<file path="config.mk">
export PLATFORM = asap7
export DESIGN_NAME = imem_loader
export DESIGN_NICKNAME = d
export VERILOG_FILES = /design/src/rtl/imem_loader.sv
export SDC_FILE = /design/constraint.sdc
export NUM_CORES = 1
export LEC_CHECK = 0
export BUFFER_PORTS_ARGS = -buffer_cell BUFx2_ASAP7_75t_R
export CORE_MARGIN = 1
export CORE_UTILIZATION = 59
export CORNER = TC
export DETAILED_ROUTE_END_ITERATION = 10
export PLACE_DENSITY = 0.8
export RECOVER_POWER = 100
export SLEW_MARGIN = 20
export SYNTH_ARGS = -nofsm -noshare
export SYNTH_HDL_FRONTEND = slang
export SYNTH_SLANG_ARGS = --single-unit
</file>
<file path="constraint.sdc">
# times in ps, capacitances in fF
create_clock -name clock -period 470 [get_ports clock]
set_input_delay 94 -clock clock [delete_from_list [all_inputs] [get_ports clock]]
set_output_delay 94 -clock clock [all_outputs]
set_load 1 [all_outputs]
</file>
<file path="src/rtl/imem_loader.sv">
// Byte-stream instruction-memory loader: length-prefixed big-endian words written to consecutive addresses.
// Optional trailing 16-bit checksum enabled by defining IMEM_LOADER_CHECKSUM_EN.
module imem_loader #(
   parameter int ADDR_W = 10,
   parameter int DEPTH  = 1024
) (
   input  logic              clock,
   input  logic              reset_n,
   input  logic              start,
   input  logic              in_valid,
   input  logic [7:0]        in_data,
   output logic              in_ready,
   output logic              mem_we,
   output logic [ADDR_W-1:0] mem_addr,
   output logic [15:0]       mem_wdata,
   output logic              cpu_hold,
   output logic              done,
   output logic              err
);

   typedef enum logic [2:0] {
      IDLE, LEN_HI, LEN_LO, DATA_HI, DATA_LO, CSUM_HI, CSUM_LO, DONE
   } state_t;

   localparam int CNT_W = ADDR_W + 1;

`ifdef IMEM_LOADER_CHECKSUM_EN
   localparam state_t AFTER_DATA = CSUM_HI;
`else
   localparam state_t AFTER_DATA = DONE;
`endif

   state_t              state_q, state_d;
   logic [15:0]         len_q, len_d;
   logic [7:0]          hi_q, hi_d;
   logic [CNT_W-1:0]    cnt_q, cnt_d;
   logic                mem_we_q, mem_we_d;
   logic [ADDR_W-1:0]   mem_addr_q, mem_addr_d;
   logic [15:0]         mem_wdata_q, mem_wdata_d;
   logic                err_q, err_d;
`ifdef IMEM_LOADER_CHECKSUM_EN
   logic [15:0]         sum_q, sum_d;
`endif

   logic                xfer;
   logic [15:0]         len_word;
   logic [15:0]         data_word;
   logic [CNT_W-1:0]    cnt_inc;

   assign xfer      = in_valid & in_ready;
   assign len_word  = {len_q[15:8], in_data};
   assign data_word = {hi_q, in_data};
   assign cnt_inc   = cnt_q + 1'b1;

   // State register: everything moves on the falling edge to line up with the CPU pipeline.
   always_ff @(negedge clock or negedge reset_n) begin
      if (!reset_n) begin
         state_q     <= IDLE;
         len_q       <= '0;
         hi_q        <= '0;
         cnt_q       <= '0;
         mem_we_q    <= 1'b0;
         mem_addr_q  <= '0;
         mem_wdata_q <= '0;
         err_q       <= 1'b0;
`ifdef IMEM_LOADER_CHECKSUM_EN
         sum_q       <= '0;
`endif
      end else begin
         state_q     <= state_d;
         len_q       <= len_d;
         hi_q        <= hi_d;
         cnt_q       <= cnt_d;
         mem_we_q    <= mem_we_d;
         mem_addr_q  <= mem_addr_d;
         mem_wdata_q <= mem_wdata_d;
         err_q       <= err_d;
`ifdef IMEM_LOADER_CHECKSUM_EN
         sum_q       <= sum_d;
`endif
      end
   end

   always_comb begin
      state_d     = state_q;
      len_d       = len_q;
      hi_d        = hi_q;
      cnt_d       = cnt_q;
      mem_we_d    = 1'b0;
      mem_addr_d  = mem_addr_q;
      mem_wdata_d = mem_wdata_q;
      err_d       = err_q;
`ifdef IMEM_LOADER_CHECKSUM_EN
      sum_d       = sum_q;
`endif
      case (state_q)
         IDLE, DONE: begin
            if (start) begin
               state_d = LEN_HI;
               err_d   = 1'b0;
               cnt_d   = '0;
`ifdef IMEM_LOADER_CHECKSUM_EN
               sum_d   = '0;
`endif
            end
         end
         LEN_HI: begin
            if (xfer) begin
               len_d[15:8] = in_data;
               state_d     = LEN_LO;
            end
         end
         LEN_LO: begin
            if (xfer) begin
               len_d = len_word;
               if (len_word == 16'd0) begin
                  state_d = AFTER_DATA;
               end else if (32'(len_word) > DEPTH) begin
                  state_d = IDLE;
                  err_d   = 1'b1;
               end else begin
                  state_d = DATA_HI;
               end
            end
         end
         DATA_HI: begin
            if (xfer) begin
               hi_d    = in_data;
               state_d = DATA_LO;
            end
         end
         DATA_LO: begin
            if (xfer) begin
               mem_we_d    = 1'b1;
               mem_addr_d  = cnt_q[ADDR_W-1:0];
               mem_wdata_d = data_word;
               cnt_d       = cnt_inc;
`ifdef IMEM_LOADER_CHECKSUM_EN
               sum_d       = sum_q + data_word;
`endif
               state_d     = (32'(cnt_inc) < 32'(len_q)) ? DATA_HI : AFTER_DATA;
            end
         end
`ifdef IMEM_LOADER_CHECKSUM_EN
         CSUM_HI: begin
            if (xfer) begin
               hi_d    = in_data;
               state_d = CSUM_LO;
            end
         end
         CSUM_LO: begin
            if (xfer) begin
               err_d   = (data_word != sum_q);
               state_d = DONE;
            end
         end
`endif
         default: state_d = IDLE;
      endcase
   end

   // Hold stays up through the write strobe of the final word, even though state is already DONE.
   always_comb begin
      in_ready  = (state_q == LEN_HI)  || (state_q == LEN_LO)  ||
                  (state_q == DATA_HI) || (state_q == DATA_LO) ||
                  (state_q == CSUM_HI) || (state_q == CSUM_LO);
      cpu_hold  = ((state_q != IDLE) && (state_q != DONE)) || mem_we_q;
      done      = (state_q == DONE) && !err_q;
      err       = err_q;
      mem_we    = mem_we_q;
      mem_addr  = mem_addr_q;
      mem_wdata = mem_wdata_q;
   end

endmodule

</file>
# == Yosys cells after proc, flatten, opt, wreduce, memory -nomap -nowiden ==
# Cells that the tools add are included.
# totals
register_bits,66
latch_bits,0
ramBits,0
romBits,0
input_bits,12
output_inout_bits,31
word_cells,72
mem_count,0
# classes
n_addsub,1
mul,0
div_mod_pow,0
order_cmp,2
n_eq_ne,15
shifts,0
mux,21
bitwise,2
reduce_logical,22
# ops
operator,count
11-bit two-way mux,2
11-bit case mux with 2 select lines,1
3-bit two-way mux,7
16-bit by 11-bit greater-than comparator with 1-bit output (second input constant),1
16-bit logical NOT,1
11-bit by 16-bit less-than comparator with 1-bit output,1
8-bit case mux with 2 select lines,1
3-bit case mux with 5 select lines,1
2-bit inequality test (second input constant),7
3-bit equality test (second input constant),4
11-bit by 1-bit adder with 11-bit output (second input constant),1
5-bit AND reduction,2
8-bit two-way mux,1
3-bit by 2-bit equality test with 1-bit output (second input constant),2
1-bit logical OR,6
1-bit two-way mux,6
2-bit AND reduction,3
3-bit AND reduction,2
2-bit nonzero test,2
3-bit by 1-bit equality test with 1-bit output (second input constant),1
3-bit logical NOT,1
3-bit inequality test (second input constant),1
3-bit nonzero test,1
1-bit logical AND,2
other kinds (6),6

# == Depth between registers and ports, before layout ==
# logic_depth
ltp_word,9
depth_mapped,11
mapped_depth_nobuf,8

==> out/qor.txt <==
CLOCK NETWORK
--------------------------------------------------------------------------------
Number of clock sinks                                                         66
Cts bufs inserted                                                              9
CTS H-tree depth                                                               3
Root buffer cell                                                           BUFx2
Clk pin slew, worst setup/hold paths                                       15 ps
Buffer levels on the longest clock path                                        2
CTS tree                                                                   built
Clock latency reported for the late side of the worst-skew pair            80 ps
Number of hold buffers added after CTS                                         0

PLACEMENT
--------------------------------------------------------------------------------
Number of buffer cells added on primary ports                                 42
Worst slack at placement                                                -57.0 ps
Last weighted congestion value of the routability-driven placer            0.567
Half-perimeter wire length after placement                                723 um

WORST HOLD PATH
--------------------------------------------------------------------------------
HP Class                                                              reg -> reg

CRITICAL PATH
--------------------------------------------------------------------------------
Slowest Stage Delay on Critical Path                                       68 ps
CP Launch Type                                                          register
List of cells traversed by the critical path                        AND3x1, AO21x2, NAND2x1, BUFx3
Data required time at the worst endpoint                                  376 ps
Startpoint-to-endpoint class of the critical path                     reg -> out
Peak fanout along the critical path                                            3
CP Capture Type                                                       output pin
Crit path max-delay cell type                                        DFFASRHQNx1
Critical path arrival                                                     469 ps

DRT
--------------------------------------------------------------------------------
Iter 0 DRT Violations                                                        105
DRT antenna net count                                                          0
DRC violation count after routing                                              0
Via count of the routed design                                              4251
Routed wire per std cell                                                 1.62 um
Pre-Repair DR Iteration Count                                                  2
Number of vias per cell                                                     6.48
WL final                                                                 1.06 mm

GLOBAL ROUTING
--------------------------------------------------------------------------------
Maximum number of pins on one net before global-route repair                  67
Via count of the first global-routing pass                                  4046
GRT Overall Usage                                                          10.0%
First-pass GRT wire length                                               1.77 mm
Total congestion overflow after global routing                                 0

POWER
--------------------------------------------------------------------------------
IR drop worst, VDD                                                       4230 uV
Power after layout                                                    0.000993 W
Power per Cell Area                                                 14400 nW/um^2
Static Leakage                                                           50.3 nW

LOGIC SYNTHESIS
--------------------------------------------------------------------------------
Synthesized cell area                                                  53.2 um^2
Share of the yosys chip area belonging to registers                        47.1%
Flops & latches, synth                                                        66
Distinct cells, synth                                                         33
Count of synthesis-stage warnings from yosys                                   1
Synth area leaders                                                  DFFASRHQNx1, OA21x2, NAND2x1, AO21x1, INVx1
Area share of fa/ha/maj cells after synthesis                             0.247%
Fraction of synthesized cell area taken by the top area cell type          47.1%
Post-Syn Area per Cell                                                0.141 um^2
Fraction of the mapped netlist area in compound gates                      25.9%
Commonest register cell after synthesis                              DFFASRHQNx1
Mapped Cells                                                                 377
Dominant combinational cell family by area after synthesis          compound AO/OA/AOI/OAI gates
Simple-Gate Fraction of Synth Area                                         16.6%
Asr flop ratio synth                                                        100%
Xor-xnor portion of the synthesized cell area                              2.14%
Cell accounting for the most synthesized area                        DFFASRHQNx1

TIMING
--------------------------------------------------------------------------------
Final number of hold-violating endpoints                                       0
Final Setup Violations                                                        31
Worst Max-Slew Pin Slew                                                   280 ps
Hold WS                                                                  66.4 ps
Minimum setup slack in the final design                                 -92.7 ps
Final-report max-slew violation count                                          0
Setup clock skew after layout                                            8.33 ps
Setup repair after global routing missed its margin                         true
Worst slew margin relative to its limit                                    12.7%

FINISH
--------------------------------------------------------------------------------
Most frequent cells in the layout                                   INVx1, BUFx3, DFFASRHQNx1, TIEHIx1, OA21x2
Most common cell after layout, fill and taps aside                         INVx1
Final standard cell utilization of the core                                79.7%
Antenna fix cells                                                              0
Final net count                                                              595
Share of layout cells above drive strength 1                               34.5%
Post-synthesis to final-layout area growth                                 30.1%

RUN STATUS
--------------------------------------------------------------------------------
Violations in the final reports                                     negative setup slack
Status                                                              complete, but fails checks

DIE
--------------------------------------------------------------------------------
Standard-cell row count                                                       34
Die area                                                                132 um^2
Floorplan die width                                                      11.5 um
Io pins                                                                       43
Core ar.                                                               86.8 um^2
Chip height                                                              11.5 um
Effective utilization at floorplan                                         61.3%

FLOW RUN
--------------------------------------------------------------------------------
Max-capacitance violation count                                                0

[worst paths after layout]
| kind | from | endpoint | slack [ps] | depth (start not counted) |
|---|---|---|---|---|
| setup / recovery | state_q[0]$_DFFE_NN0P_ | cpu_hold | -93 | 4 |
| hold / removal | hi_q[4]$_DFFE_NN0P_ | mem_wdata[12]$_DFFE_NN0P_ | 66 | 2 |
| setup reg to reg | state_q[0]$_DFFE_NN0P_ | mem_wdata[14]$_DFFE_NN0P_ | 69 | 9 |
| hold reg to reg | hi_q[4]$_DFFE_NN0P_ | mem_wdata[12]$_DFFE_NN0P_ | 66 | 2 |
| max in group asynchronous | reset_n | err$_DFFE_NN0P_ | 86 | 2 |
| min in group asynchronous | reset_n | hi_q[3]$_DFFE_NN0P_ | 324 | 2 |
[layer usage]
layer	wire length [um]	global-route usage (%)	vias up
M3	535	19.7	315
M2	356	21.2	2274
M7	0	0	-
M4	139	4.81	49
M5	29	3.92	0
M6	0	0	0
M1	-	-	1613
[area by class of cell]
class,count,area (um^2)
multi-input combinational,237,24.0
clock inverter,70,3.70
inverter,44,1.92
timing repair buffer,93,7.86
tap,68,1.98
fill,435,17.6
tie,66,2.89
sequential,66,25.0
clock buffer,12,1.74
[critical path, delay by kind of cell, from the launching register on]
kind / cells / cell delay (ps)
and+or+nand+nor: 2 / 37
DFF: 1 / 68
buffers and inverters: 1 / 20
AOI/OAI and AO/OA: 1 / 30
[synthesized netlist by cell type (2+ instances only)]
library cell  instances
AO32x1                5
OR4x1                 4
AOI21x1               7
OA211x2               8
OAI21x1               7
DFFASRHQNx1          66
INVx1                45
XNOR2x2               6
NAND2x1              47
OA22x2                3
BUFx3                 4
OA21x2               55
NOR2x1                7
BUFx2                21
AO21x1               37
BUFx6f                2
AND3x1               11
AND2x2                5
OR2x2                 7
OR3x1                11
AND4x1                6
AO31x2                2
[cells by family after synthesis]
| logic type | count (synthesis) |
|---|---|
| flops | 66 |
| xor+xnor | 7 |
| simple gates | 99 |
| other cells | 1 |
| fa+ha+maj | 1 |
| compound gates | 130 |
| buf+inv | 73 |
[metrics by stage]
stage                     setup TNS, ps  area [um^2]  instances
final                             -1127         69.2        656
after global placement            -1357         62.2        556
after global routing              -1431         69.2        656
after CTS                         -1132         69.1        648
after floorplan                    -128         57.3        442
after detailed placement          -1449         62.2        556
[power breakdown]
part           leakage [nW]  switching, W  internal [W]
Clock                  4.53      0.000115     0.0000997
Sequential             11.9     0.0000606      0.000268
Combinational          33.9      0.000187      0.000263
Total                  50.3      0.000363      0.000630
[what timing repair did]
action | in CTS | in global routing
hold endpoints to repair | 0 | 0
resized for setup | 32 | 0
endpoints found under the setup margin | 31 | 31
pin swaps | 2 | 0
setup buffers | 11 | 8
[state kept, by name (all words and copies together), names as in the netlist]
name	flops
hi_q	8
mem_addr	10
len_q	16
mem_wdata	16
state_q	3
cnt_q	11
err	1
mem_we	1
No activity file was read; power rests on OpenSTA's default activity.
